$ cat src/rtl/uart_ctrl.sv
// Bus-mapped UART controller: TX/RX byte FIFOs, TX/RX handshake sequencers
// toward a UART core, sticky status flags and a 12-bit baud register.
module uart_ctrl #(
    parameter int          TX_DEPTH     = 4,
    parameter int          RX_DEPTH     = 2,
    parameter logic [11:0] DEFAULT_BAUD = 12'd104
) (
    input  logic        clk,
    input  logic        rst,
    input  logic [1:0]  bus_addr,
    input  logic [7:0]  bus_wdata,
    input  logic        bus_we,
    input  logic        bus_re,
    output logic [7:0]  bus_rdata,
    output logic        start_tx,
    output logic [7:0]  tx_value,
    input  logic        tx_done,
    input  logic        rx_available,
    input  logic [7:0]  rx_value,
    output logic        rx_clear,
    output logic [11:0] uart_baud_counter,
    output logic [1:0]  tx_state_dbg,
    output logic        rx_state_dbg
);

    localparam int TX_AW = $clog2(TX_DEPTH);
    localparam int RX_AW = $clog2(RX_DEPTH);
    localparam logic [TX_AW:0] TX_CNT_MAX = (TX_AW + 1)'(TX_DEPTH);
    localparam logic [RX_AW:0] RX_CNT_MAX = (RX_AW + 1)'(RX_DEPTH);

    typedef enum logic [1:0] {T_IDLE, T_SEND, T_REL} tx_state_e;
    typedef enum logic {R_WAIT, R_CLR} rx_state_e;

    tx_state_e        tx_state_q, tx_state_d;
    rx_state_e        rx_state_q, rx_state_d;
    logic [7:0]       tx_mem_q [TX_DEPTH];
    logic [7:0]       tx_mem_d [TX_DEPTH];
    logic [7:0]       rx_mem_q [RX_DEPTH];
    logic [7:0]       rx_mem_d [RX_DEPTH];
    logic [TX_AW-1:0] tx_wr_q, tx_wr_d, tx_rd_q, tx_rd_d;
    logic [RX_AW-1:0] rx_wr_q, rx_wr_d, rx_rd_q, rx_rd_d;
    logic [TX_AW:0]   tx_cnt_q, tx_cnt_d;
    logic [RX_AW:0]   rx_cnt_q, rx_cnt_d;
    logic [7:0]       tx_value_q, tx_value_d;
    logic [7:0]       rdata_q, rdata_d;
    logic [11:0]      baud_q, baud_d;
    logic             tx_ovf_q, tx_ovf_d;
    logic             baud_rej_q, baud_rej_d;

    logic       rd_en, data_wr, status_wr, lo_wr, hi_wr, baud_ok;
    logic       tx_pop, tx_push_ok, rx_push, rx_pop;
    logic [7:0] status;

    // A simultaneous read and write performs only the write.
    assign rd_en     = bus_re && !bus_we;
    assign data_wr   = bus_we && (bus_addr == 2'd0);
    assign status_wr = bus_we && (bus_addr == 2'd1);
    assign lo_wr     = bus_we && (bus_addr == 2'd2);
    assign hi_wr     = bus_we && (bus_addr == 2'd3);
    assign baud_ok   = (tx_state_q == T_IDLE) && (tx_cnt_q == '0);

    assign status = {1'b0, baud_rej_q, tx_ovf_q, (rx_cnt_q == RX_CNT_MAX), (rx_cnt_q != '0),
                     (tx_state_q != T_IDLE), (tx_cnt_q == '0), (tx_cnt_q == TX_CNT_MAX)};

    always_comb begin
        tx_state_d = tx_state_q;
        tx_value_d = tx_value_q;
        tx_pop     = 1'b0;
        case (tx_state_q)
            T_IDLE: if (tx_cnt_q != '0) begin
                tx_pop     = 1'b1;
                tx_value_d = tx_mem_q[tx_rd_q];
                tx_state_d = T_SEND;
            end
            T_SEND:  if (tx_done) tx_state_d = T_REL;
            T_REL:   if (!tx_done) tx_state_d = T_IDLE;
            default: tx_state_d = T_IDLE;
        endcase
    end

    // A full FIFO still accepts a push when the head leaves in the same cycle.
    assign tx_push_ok = data_wr && ((tx_cnt_q != TX_CNT_MAX) || tx_pop);

    always_comb begin
        tx_mem_d = tx_mem_q;
        tx_wr_d  = tx_wr_q;
        tx_rd_d  = tx_rd_q;
        tx_cnt_d = tx_cnt_q;
        if (tx_push_ok) begin
            tx_mem_d[tx_wr_q] = bus_wdata;
            tx_wr_d           = tx_wr_q + 1'b1;
        end
        if (tx_pop) tx_rd_d = tx_rd_q + 1'b1;
        case ({tx_push_ok, tx_pop})
            2'b10:   tx_cnt_d = tx_cnt_q + 1'b1;
            2'b01:   tx_cnt_d = tx_cnt_q - 1'b1;
            default: tx_cnt_d = tx_cnt_q;
        endcase
    end

    // A full RX FIFO leaves the core's byte uncleared, stalling the core.
    always_comb begin
        rx_state_d = rx_state_q;
        rx_push    = 1'b0;
        case (rx_state_q)
            R_WAIT: if (rx_available && (rx_cnt_q != RX_CNT_MAX)) begin
                rx_push    = 1'b1;
                rx_state_d = R_CLR;
            end
            R_CLR:   if (!rx_available) rx_state_d = R_WAIT;
            default: rx_state_d = R_WAIT;
        endcase
    end

    assign rx_pop = rd_en && (bus_addr == 2'd0) && (rx_cnt_q != '0);

    always_comb begin
        rx_mem_d = rx_mem_q;
        rx_wr_d  = rx_wr_q;
        rx_rd_d  = rx_rd_q;
        rx_cnt_d = rx_cnt_q;
        if (rx_push) begin
            rx_mem_d[rx_wr_q] = rx_value;
            rx_wr_d           = rx_wr_q + 1'b1;
        end
        if (rx_pop) rx_rd_d = rx_rd_q + 1'b1;
        case ({rx_push, rx_pop})
            2'b10:   rx_cnt_d = rx_cnt_q + 1'b1;
            2'b01:   rx_cnt_d = rx_cnt_q - 1'b1;
            default: rx_cnt_d = rx_cnt_q;
        endcase
    end

    always_comb begin
        baud_d     = baud_q;
        tx_ovf_d   = tx_ovf_q;
        baud_rej_d = baud_rej_q;
        rdata_d    = rdata_q;
        if (status_wr && bus_wdata[5]) tx_ovf_d = 1'b0;
        if (status_wr && bus_wdata[6]) baud_rej_d = 1'b0;
        if (data_wr && !tx_push_ok) tx_ovf_d = 1'b1;
        if (lo_wr || hi_wr) begin
            if (!baud_ok) baud_rej_d = 1'b1;
            else if (lo_wr) baud_d[7:0] = bus_wdata;
            else baud_d[11:8] = bus_wdata[3:0];
        end
        if (rd_en) begin
            case (bus_addr)
                2'd0:    rdata_d = (rx_cnt_q != '0) ? rx_mem_q[rx_rd_q] : 8'h00;
                2'd1:    rdata_d = status;
                2'd2:    rdata_d = baud_q[7:0];
                default: rdata_d = {4'h0, baud_q[11:8]};
            endcase
        end
    end

    always_ff @(posedge clk or posedge rst) begin
        if (rst) begin
            tx_state_q <= T_IDLE;
            rx_state_q <= R_WAIT;
            for (int i = 0; i < TX_DEPTH; i++) tx_mem_q[i] <= 8'h00;
            for (int i = 0; i < RX_DEPTH; i++) rx_mem_q[i] <= 8'h00;
            tx_wr_q    <= '0;
            tx_rd_q    <= '0;
            tx_cnt_q   <= '0;
            rx_wr_q    <= '0;
            rx_rd_q    <= '0;
            rx_cnt_q   <= '0;
            tx_value_q <= 8'h00;
            rdata_q    <= 8'h00;
            baud_q     <= DEFAULT_BAUD;
            tx_ovf_q   <= 1'b0;
            baud_rej_q <= 1'b0;
        end else begin
            tx_state_q <= tx_state_d;
            rx_state_q <= rx_state_d;
            tx_mem_q   <= tx_mem_d;
            rx_mem_q   <= rx_mem_d;
            tx_wr_q    <= tx_wr_d;
            tx_rd_q    <= tx_rd_d;
            tx_cnt_q   <= tx_cnt_d;
            rx_wr_q    <= rx_wr_d;
            rx_rd_q    <= rx_rd_d;
            rx_cnt_q   <= rx_cnt_d;
            tx_value_q <= tx_value_d;
            rdata_q    <= rdata_d;
            baud_q     <= baud_d;
            tx_ovf_q   <= tx_ovf_d;
            baud_rej_q <= baud_rej_d;
        end
    end

    assign start_tx          = (tx_state_q == T_SEND);
    assign rx_clear          = (rx_state_q == R_CLR);
    assign tx_value          = tx_value_q;
    assign bus_rdata         = rdata_q;
    assign uart_baud_counter = baud_q;
    assign tx_state_dbg      = tx_state_q;
    assign rx_state_dbg      = rx_state_q;

endmodule

$ cat config.mk
export PLATFORM = ihp-sg13g2
export DESIGN_NAME = uart_ctrl
export DESIGN_NICKNAME = d
export VERILOG_FILES = /design/src/rtl/uart_ctrl.sv
export SDC_FILE = /design/constraint.sdc
export NUM_CORES = 1
export LEC_CHECK = 0
export BUFFER_PORTS_ARGS = -buffer_cell sg13g2_buf_4
export CAP_MARGIN = 40
export CELL_PAD_IN_SITES_DETAIL_PLACEMENT = 2
export CELL_PAD_IN_SITES_GLOBAL_PLACEMENT = 2
export CORE_MARGIN = 20
export CORE_UTILIZATION = 45
export CTS_CLUSTER_SIZE = 4
export DETAILED_ROUTE_END_ITERATION = 8
export PLACE_DENSITY = 0.93
export SETUP_SLACK_MARGIN = 0.2
export SYNTH_ARGS = -nofsm -noshare
export SYNTH_HDL_FRONTEND = slang
export SYNTH_SLANG_ARGS = --single-unit
$ cat constraint.sdc
create_clock -name clk -period 6 [get_ports clk]
set_clock_uncertainty 0.15 [all_clocks]
set_input_delay 1.2 -clock clk [delete_from_list [all_inputs] [get_ports clk]]
set_output_delay 1.2 -clock clk [all_outputs]
set_load 0.01 [all_outputs]
==> results, run 1 <==
- The library cell used most frequently in the layout, excluding fill and tap cells, is dfrbpq_1.
- After synthesis, the cell types taking the most area are dfrbpq_1 (59%), mux2_1 (18%), mux4_1 (4.0%), o21ai_1 (2.0%), a221oi_1 (1.5%).
- The CTS sink count is 92.
- The routed wire length per instance is 41.4 µm.
- The analysis attributes to cell leakage a power of 517 nW.
- The overall die area is around 0.029 mm².
- The remaining max-slew budget at the tightest pin is around two thirds.
- The number of nets handed over by synthesis was 347.
- The layout has 897 filler cells.
- Net switching is 23.3% of the power.
- The clock share of power is 15.5%.
- The synthesized netlist occupies a cell area of 0.00763 mm².
- The initial antenna violation count is 0.
- The critical path data required time is ~6.1 ns.
- Per report_power, the sequential group accounts for 58.2% of the total.
- The count of antenna diodes in the layout is 0.
- The number of H-tree levels is 4.
- The maximum VDD drop is approximately 3.0 mV.
- Max-cap violations in this run came to 0.
- The count of instances resized after the clock tree is built is 0.
- In the final routing, the length of wire on Metal2 measures 10.1 mm.
- The kind of cell with the highest combined delay on the critical path is simple AND/OR/NAND/NOR gates.
- The number of hold-slack violations in the final timing report was 0.
- For this design, the CTS-stage hold fixing added 0 buffers.
- Dividing the detail-routed via count by the number of cells gives 7.21.
- Counting I/O delays and the setup requirement, the final critical path takes 2.51 ns.
- The worst slack on hold paths is approximately 0.15 ns.
- Of the total power, combinational logic draws a little over a quarter.
- The first global-routing pass estimated 25.9 mm of wire.
- After synthesis, the mean cell area works out to 23.6 µm².
- For this run, the leading register cell type out of synthesis is dfrbpq_1.
- The detailed-router iteration count before antenna repair is 4.
- The root buffer cell chosen for the clock tree is buf_4.
- The amount of wire on Metal4 after detailed routing is ~74 µm.
- The core outline area is 0.0162 mm².
- Along the worst path, the maximum fanout reaches 8.
- The slew at the pin closest to its max-slew limit is between 0.7 and 0.8 ns.
- Summing all placed instances gives a cell area of 0.00843 mm².
- The total count of max-transition violations in the final report is 0.
- In this run, synthesis produced a sequential element count of 92.
- The checks that failed: max-fanout violations.
- Measured along the x axis, the die boundary spans 170 µm.
- The netlist uses 33 different library cells.
- STA classifies the critical path startpoint as a primary input.
- The area growth from synthesis to layout is 15.9%.
- The routed wire length on Metal3 is 6.71 mm.
- The stage delay of the slowest cell on the critical path is 0.70 ns.
- TritonCTS built the clock tree.
- Across every metal layer, demand over resource in global routing totals 8.16%.
- The worst register-to-register path has a setup slack of 4.14 ns.
- The later pin in the worst-skew pair is clocked with a latency of 0.34 ns.
- The gate count after technology mapping is 323.
- For this configuration, the core starts out at a cell density of 47.2%.
- Counting instances, the worst hold path has a depth of 2.
- The end point of the worst hold path is bus_rdata[4]$_DFFE_PP0P_.
- The max-fanout violation count is 1.
- The worst setup path category is in -> reg.
- The maximum number of pins on one net before global-route repair is 17.
- The summed negative setup slack over all endpoints is 0 ns.
- The number of design-rule violations left by the first detailed-router iteration is roughly 140.
- The count of nets after finishing is 430.
- The count of buffers from port buffering is 56.
- In this run the power density over the cells is 262 mW/mm².
- The total overflow left after global routing is 0.
- The die is 170 µm tall.
- The via count of the first global-routing pass is ~3,200.
- Summed over all instances, the cell type with the most area after synthesis is dfrbpq_1.
- After clock tree synthesis, the clock-pin slew on the worst setup and hold paths is 0.04 ns.
- The routed layout has approximately 3,000 vias.
- The final critical-path share of the clock period is 41.8%.
- The number of failing setup endpoints in the final timing report is 0.
- The placed wire-length estimate after detailed placement is 12.0 mm.
- The flow ran to the end, but the final reports show violations.
- Walking the worst path, the cells encountered are buf_4 -> nand2b_1 -> nor2_2 -> nand4_1 -> mux2_1.
- The power spent charging and discharging nets is 541 µW.
- Summed over its instances, the top area cell type makes up 59.1% of the synthesized netlist area.
- Data on the critical path arrives at its endpoint at 2.57 ns.
- In this run the critical register-to-register path is launched from tx_state_dbg[1]$_DFFE_PP0P_.
- The wire length reported by the detailed router is about 17 mm.
- The summed area of non-filler cells in the final layout is 0.00884 mm².
- Once the clock tree was built, the setup fixing pass inserted 0 buffers.
- The number of cells on the worst reg-to-reg path is 4.
- The number of remaining DRC errors is 0.
- The path type of the worst min-delay path is reg -> reg.
- In this run the core area contains 33 standard-cell rows.
- The design received a total of 0 well taps at floorplan.
- The TritonCTS buffer count is 17.
- The internal portion of the total power is between 1.5 and 2 mW.
- The master of the slowest instance on the critical path is nand4_1.
- The critical path capture point type is a flop.
- The start point of the worst hold path is bus_rdata[4]$_DFFE_PP0P_.
- Setup repair after global routing left no endpoint under its margin.
- The final RePlAce weighted congestion is 0.477.
- The post-detailed-route count of antenna-violating nets is 0.
- Leaving out fill and tap cells, the most frequent cells in the layout are dfrbpq_1 (92), mux2_1 (76), buf_4 (57).
- The number of buffers and inverters on the critical path is 1.
- The endpoint identified for the worst register-to-register timing path is tx_mem_q[29]$_DFFE_PP0P_.
- Cells with a size suffix above 1 make up about a fifth of the layout.
- The I/O pin count is 57.
- After synthesis, flip-flops and latches occupy 59.1% of the total area.
- For this run, the number of Yosys warnings is 1.
- No sink is reached through more buffers than the 2 on the longest clock path.
- Static timing analysis puts the maximum clock frequency at 399 MHz.
## synth_stat cells (4+ instances only)
master / number
a221oi_1: 8
nand2b_1: 5
and2_1: 10
o21ai_1: 17
nor2b_1: 7
buf_4: 7
mux2_1: 76
dfrbpq_1: 92
nor2_1: 14
nand2_1: 12
a21oi_1: 12
xnor2_1: 5
nand4_1: 4
nand3_1: 4
mux4_1: 8
buf_1: 6
inv_1: 10
## metrics by stage
step	utilization (%)	std cells	worst slack [ns]	total power, mW
finish	54.7	408	3.49	2.32
global route	54.7	408	3.38	2.41
CTS	54.7	408	3.49	2.33
detailed placement	52.1	387	3.17	1.95
global placement	52.1	387	3.23	1.90
floorplan	-	323	2.85	1.69
## power by group through the flow
| stage | Combinational, mW | Clock (mW) | Sequential (mW) |
|---|---|---|---|
| finish | 0.610 | 0.358 | 1.35 |
| detailed placement | 0.596 | 0 | 1.35 |
| CTS | 0.617 | 0.363 | 1.35 |
| global route | 0.660 | 0.384 | 1.37 |
| floorplan | 0.382 | 0 | 1.31 |
| global placement | 0.570 | 0 | 1.33 |
## worst max path at each step
stage	start	to	cells past startpoint
after floorplan	rst	baud_rej_q$_DFF_PP0_	1
after CTS	bus_addr[1]	tx_mem_q[29]$_DFFE_PP0P_	5
final	bus_addr[1]	tx_mem_q[29]$_DFFE_PP0P_	5
after global placement	bus_we	tx_mem_q[25]$_DFFE_PP0P_	5
after detailed placement	bus_addr[1]	tx_mem_q[29]$_DFFE_PP0P_	5
after global routing	bus_we	tx_mem_q[29]$_DFFE_PP0P_	5
## final cells by class
class | instances | area [µm²] | share of cell area (%)
sequential | 92 | 4510 | 51.0
multi-input combinational | 205 | 2880 | 32.6
timing repair buffer | 80 | 987 | 11.2
clock buffer | 17 | 392 | 4.43
inverter | 10 | 54.4 | 0.616
clock inverter | 4 | 21.8 | 0.246
## routing by layer
metal	vias up	part of all wire [%]	track usage, %
Metal1	1415	-	-
Metal2	1507	60	22.7
Metal3	20	40	11.3
Metal4	0	0.44	0
Metal5	-	0	0
## cells by family (layout without fill, tap and decap cells)
kind of cell              Yosys count  count (layout)  synth area share (%)
AOI/OAI and AO/OA                  41              41                  5.56
xor gates and xnor gates            8               8                  1.52
buffers and inverters              26             111                  3.16
DFF                                92              92                  59.1
muxes                              84              84                  22.1
and+or+nand+nor                    72              72                  8.61
## sequential cells by signal, summed over array words and instances (netlist names)
name               cells
uart_baud_counter     12
rx_mem_q              16
tx_mem_q              32
tx_value               8
tx_rd_q                2
bus_rdata              8
tx_ovf_q               1
rx_rd_q                1
baud_rej_q             1
rx_wr_q                1
rx_cnt_q               2
rx_clear               1
tx_wr_q                2
tx_state_dbg           2
tx_cnt_q               3
## worst min-delay path, cell delays in order, from the launching register on
cell      delay [ns]
dfrbpq_1        0.18
nand2_1         0.04
o21ai_1         0.05
No activity file was read; power rests on OpenSTA's default activity.
==> run 2, diff against run 1 <==
--- a/config.mk
+++ b/config.mk
@@ -10,10 +10,10 @@
 export CELL_PAD_IN_SITES_DETAIL_PLACEMENT = 2
 export CELL_PAD_IN_SITES_GLOBAL_PLACEMENT = 2
 export CORE_MARGIN = 20
-export CORE_UTILIZATION = 45
+export CORE_UTILIZATION = 42
 export CTS_CLUSTER_SIZE = 4
 export DETAILED_ROUTE_END_ITERATION = 8
-export PLACE_DENSITY = 0.93
+export PLACE_DENSITY = 0.87
 export SETUP_SLACK_MARGIN = 0.2
 export SYNTH_ARGS = -nofsm -noshare
 export SYNTH_HDL_FRONTEND = slang
==> constraint.sdc (replaced) <==
create_clock -name clk -period 2.57 [get_ports clk]
set_clock_uncertainty 0.15 [all_clocks]
set_input_delay 0.514 -clock clk [delete_from_list [all_inputs] [get_ports clk]]
set_output_delay 0.514 -clock clk [all_outputs]
set_load 0.01 [all_outputs]
==> run 2 against run 1 <==
  * The run still ends with max-fanout violations unresolved
  * First-iteration DRC count shrank 32%
  * Wire length shrank 12%
  * Via count shrank 6.5%
  * Cell count grew 0.74%
  * Utilization shrank 3.4 points
  * Critical path depth is the same
  * Critical endpoint is now tx_value[0]$_DFFE_PP0P_
  * Largest power group unchanged
==> results, run 2 (same netlist as run 1, synthesis figures left out) <==
- The routed wire length per instance was 36.2 µm (-12%).
- The cell count along the critical path is 5 (unchanged).
- The number of well taps is 0 (unchanged).
- The amount of wire on Metal4 after detailed routing came to 44 µm (-41%).
- The maximum VDD drop is 3.05 mV (+2.0%).
- The effective utilization at floorplan came to 44.2% (-3.0 points).
- The wire length reported by the detailed router came to 14.9 mm (-12%).
- The leading cell type in the layout, fill and taps excluded is dfrbpq_1.
- The final critical path takes up roughly 65% of the cycle.
- The post-detailed-route count of antenna-violating nets came to 0 (unchanged).
- Compared with the post-synthesis result, the final layout area differs by 16.2%.
- The count of filler cells inserted in the layout is 974 (+8.6%).
- The top cell types in the final layout, fill and taps aside, are dfrbpq_1 (92), mux2_1 (76), buf_4 (57).
- The clock latency of the later-clocked register in the worst-skew pair is 0.34 ns (about the same).
- Among cell families on the critical path, the largest total delay comes from simple AND/OR/NAND/NOR gates.
- The critical path data required time is 2.64 ns (-3.42 ns).
- The tightest min-delay check is of the reg -> reg type.
- The final reports fail on max-fanout violations.
- The summed negative setup slack over all endpoints is 0 ns (unchanged).
- The overall routing resource usage is 6.74% (-1.4 points).
- The worst setup path category is reg -> reg.
- The critical path arrival was 1.73 ns (-0.84 ns).
- The largest individual stage delay along the critical path comes from the cell nor2_1.
- The TritonCTS buffer count is 17 (unchanged).
- The overall die area came to 0.0305 mm² (+5.4%).
- The worst hold path depth is 2 (unchanged).
- The worst setup path is launched from a flop.
- The critical path capture point type is a flop.
- The flip-flop and latch area came to 0.00451 mm² (unchanged).
- The total count of max-transition violations in the final report came to 0 (unchanged).
- The worst slack on hold paths is 0.136 ns (-0.0157 ns).
- The worst path needs 1.66 ns of the cycle, external delays included.
- The number of design-rule violations left by the first detailed-router iteration is 96 (-32%).
- The floorplan die height is 175 µm (+2.7%).
- The number of failing setup endpoints in the final timing report came to 0 (unchanged).
- The detailed-router iteration count before antenna repair is 4 (unchanged).
- The CTS tree is built.
- The via count is 2,750 (-6.5%).
- The CTS sink count is 92 (unchanged).
- The remaining global-route overflow is 0 (unchanged).
- The multi-input logic area is 0.00288 mm² (unchanged).
- Traced cell by cell, the critical path runs through buf_1 -> nor3_2 -> nor2_1 -> buf_1 -> mux2_1.
- The count of instances resized after the clock tree is built is 0 (unchanged).
- The die extent in x is 175 µm (+2.7%).
- The number of remaining DRC errors is 0 (unchanged).
- The cell seen most often among critical-path stages is buf_1.
- The max-fanout violation count was 1 (unchanged).
- The core outline area is 0.0173 mm² (+6.8%).
- The via count of the first global-routing pass was 3,093 (-4.2%).
- The clock-pin slew reported for the worst setup and hold paths after clock tree synthesis came to 0.04 ns (about the same).
- The maximum number of pins on one net before global-route repair was 17 (unchanged).
- The static leakage is 584 nW (+13%).
- The setup fix buffers added after clock tree synthesis came to 0 (unchanged).
- The register with the highest flop count is tx_mem_q.
- The flow ran to the end, but the final reports show violations.
- The initial antenna violation count came to 0 (unchanged).
- The share of post-route cells with drive strength above 1 is 20.4% (+0.34 points).
- The Metal2 layer wirelength in the final routing came to 8.66 mm (-14%).
- The clock tree root driver cell is buf_4.
- The count of nets after finishing was 433 (+0.70%).
- The max-capacitance violation count is 0 (unchanged).
- The stage delay of the slowest cell on the critical path came to 0.43 ns (-0.27 ns).
- The largest fanout on the critical path is 7 (-1).
- The ratio of routed vias to standard cells is 6.69 (-7.2%).
- The power per cell area came to 600 mW/mm² (+130%).
- The first-pass GRT wire length is 23.1 mm (-11%).
- The placed wire-length estimate after detailed placement came to 11.1 mm (-7.0%).
- The routed wire length on Metal3 is 6.18 mm (-8.0%).
- The slew at the pin closest to its max-slew limit is 0.619 ns (-0.176 ns).
- The count of buffers from port buffering came to 56 (unchanged).
- The total of hold buffers inserted after clock tree synthesis came to 0 (unchanged).
- The flip-flop count of the largest register after layout is 32 (unchanged).
- The number of H-tree levels came to 4 (unchanged).
- The final RePlAce weighted congestion is 0.492 (+3.2%).
- The number of hold-slack violations in the final timing report is 0 (unchanged).
- Setup repair after global routing left no endpoint under its margin.
- The number of cells on the worst reg-to-reg path is 5 (+1).
- The number of buffers and inverters on the critical path is 2 (+1).
- The I/O pin count was 57 (unchanged).
- The placement row count came to 34 (+3.0%).
- The count of antenna diodes in the layout was 0 (unchanged).
- The remaining max-slew budget at the tightest pin is 75.3% (+7.0 points).
- The timing-limited maximum frequency is roughly 600 MHz.
- The maximum buffer depth of the clock tree is 2 (unchanged).
## run 2: cell count changes in the layout (fill, tap and decap cells not counted)
cell / delta
buf_1: +2
buf_2: +1
inv_1: -1
inv_2: +1
## run 2: report_power, final
group	switching, mW	internal [mW]
Sequential	0.303	2.83
Combinational	0.512	0.838
Clock	0.364	0.475
## run 2: layout make-up
| class | instances | area share (%) |
|---|---|---|
| Timing Repair Buffer | 83 | 11.4 |
| Multi-Input combinational cell | 205 | 32.5 |
| Sequential cell | 92 | 50.8 |
| Clock inverter | 4 | 0.245 |
| Clock buffer | 17 | 4.42 |
| Inverter | 10 | 0.634 |
## run 2: metrics by stage
| stage | power [mW] | std cells | util [%] | instance area [µm²] | worst slack, ns |
|---|---|---|---|---|---|
| 6_report | 5.32 | 411 | 51.3 | 8870 | 0.909 |
| 5_1_grt | 5.56 | 411 | 51.3 | 8870 | 0.791 |
| 4_1_cts | 5.37 | 411 | 51.3 | 8870 | 0.903 |
| 3_5_place_dp | 4.51 | 390 | 48.9 | 8460 | 0.612 |
| 3_3_place_gp | 4.44 | 390 | 48.9 | 8460 | 0.633 |
| 2_1_floorplan | 3.95 | 323 | - | 7630 | 0.895 |
## run 2: routing by layer
layer   global-route usage (%)  share of wire, %  vias to the layer above
Metal3                    9.92                42                       12
Metal2                    18.0                58                     1330
Metal5                       0                 0                        -
Metal1                       -                 -                     1408
Metal4                       0              0.30                        0
## run 2: worst reg2reg max path, stage by stage, from the launching register on
cell	delay (ns)
dfrbpq_1	0.20
buf_1	0.17
nor3_2	0.09
nor2_1	0.43
buf_1	0.28
mux2_1	0.21
## run 2: worst paths after layout
check / startpoint / to / slack (ns)
max in group asynchronous: rst / tx_value[6]$_DFFE_PP0P_ / 1.34
hold / removal: bus_rdata[4]$_DFFE_PP0P_ / bus_rdata[4]$_DFFE_PP0P_ / 0.14
setup / recovery: tx_cnt_q[2]$_DFFE_PP0P_ / tx_value[0]$_DFFE_PP0P_ / 0.91
setup reg to reg: tx_cnt_q[2]$_DFFE_PP0P_ / tx_value[0]$_DFFE_PP0P_ / 0.91
min in group asynchronous: rst / tx_value[0]$_DFFE_PP0P_ / 0.28
hold reg to reg: bus_rdata[4]$_DFFE_PP0P_ / bus_rdata[4]$_DFFE_PP0P_ / 0.14
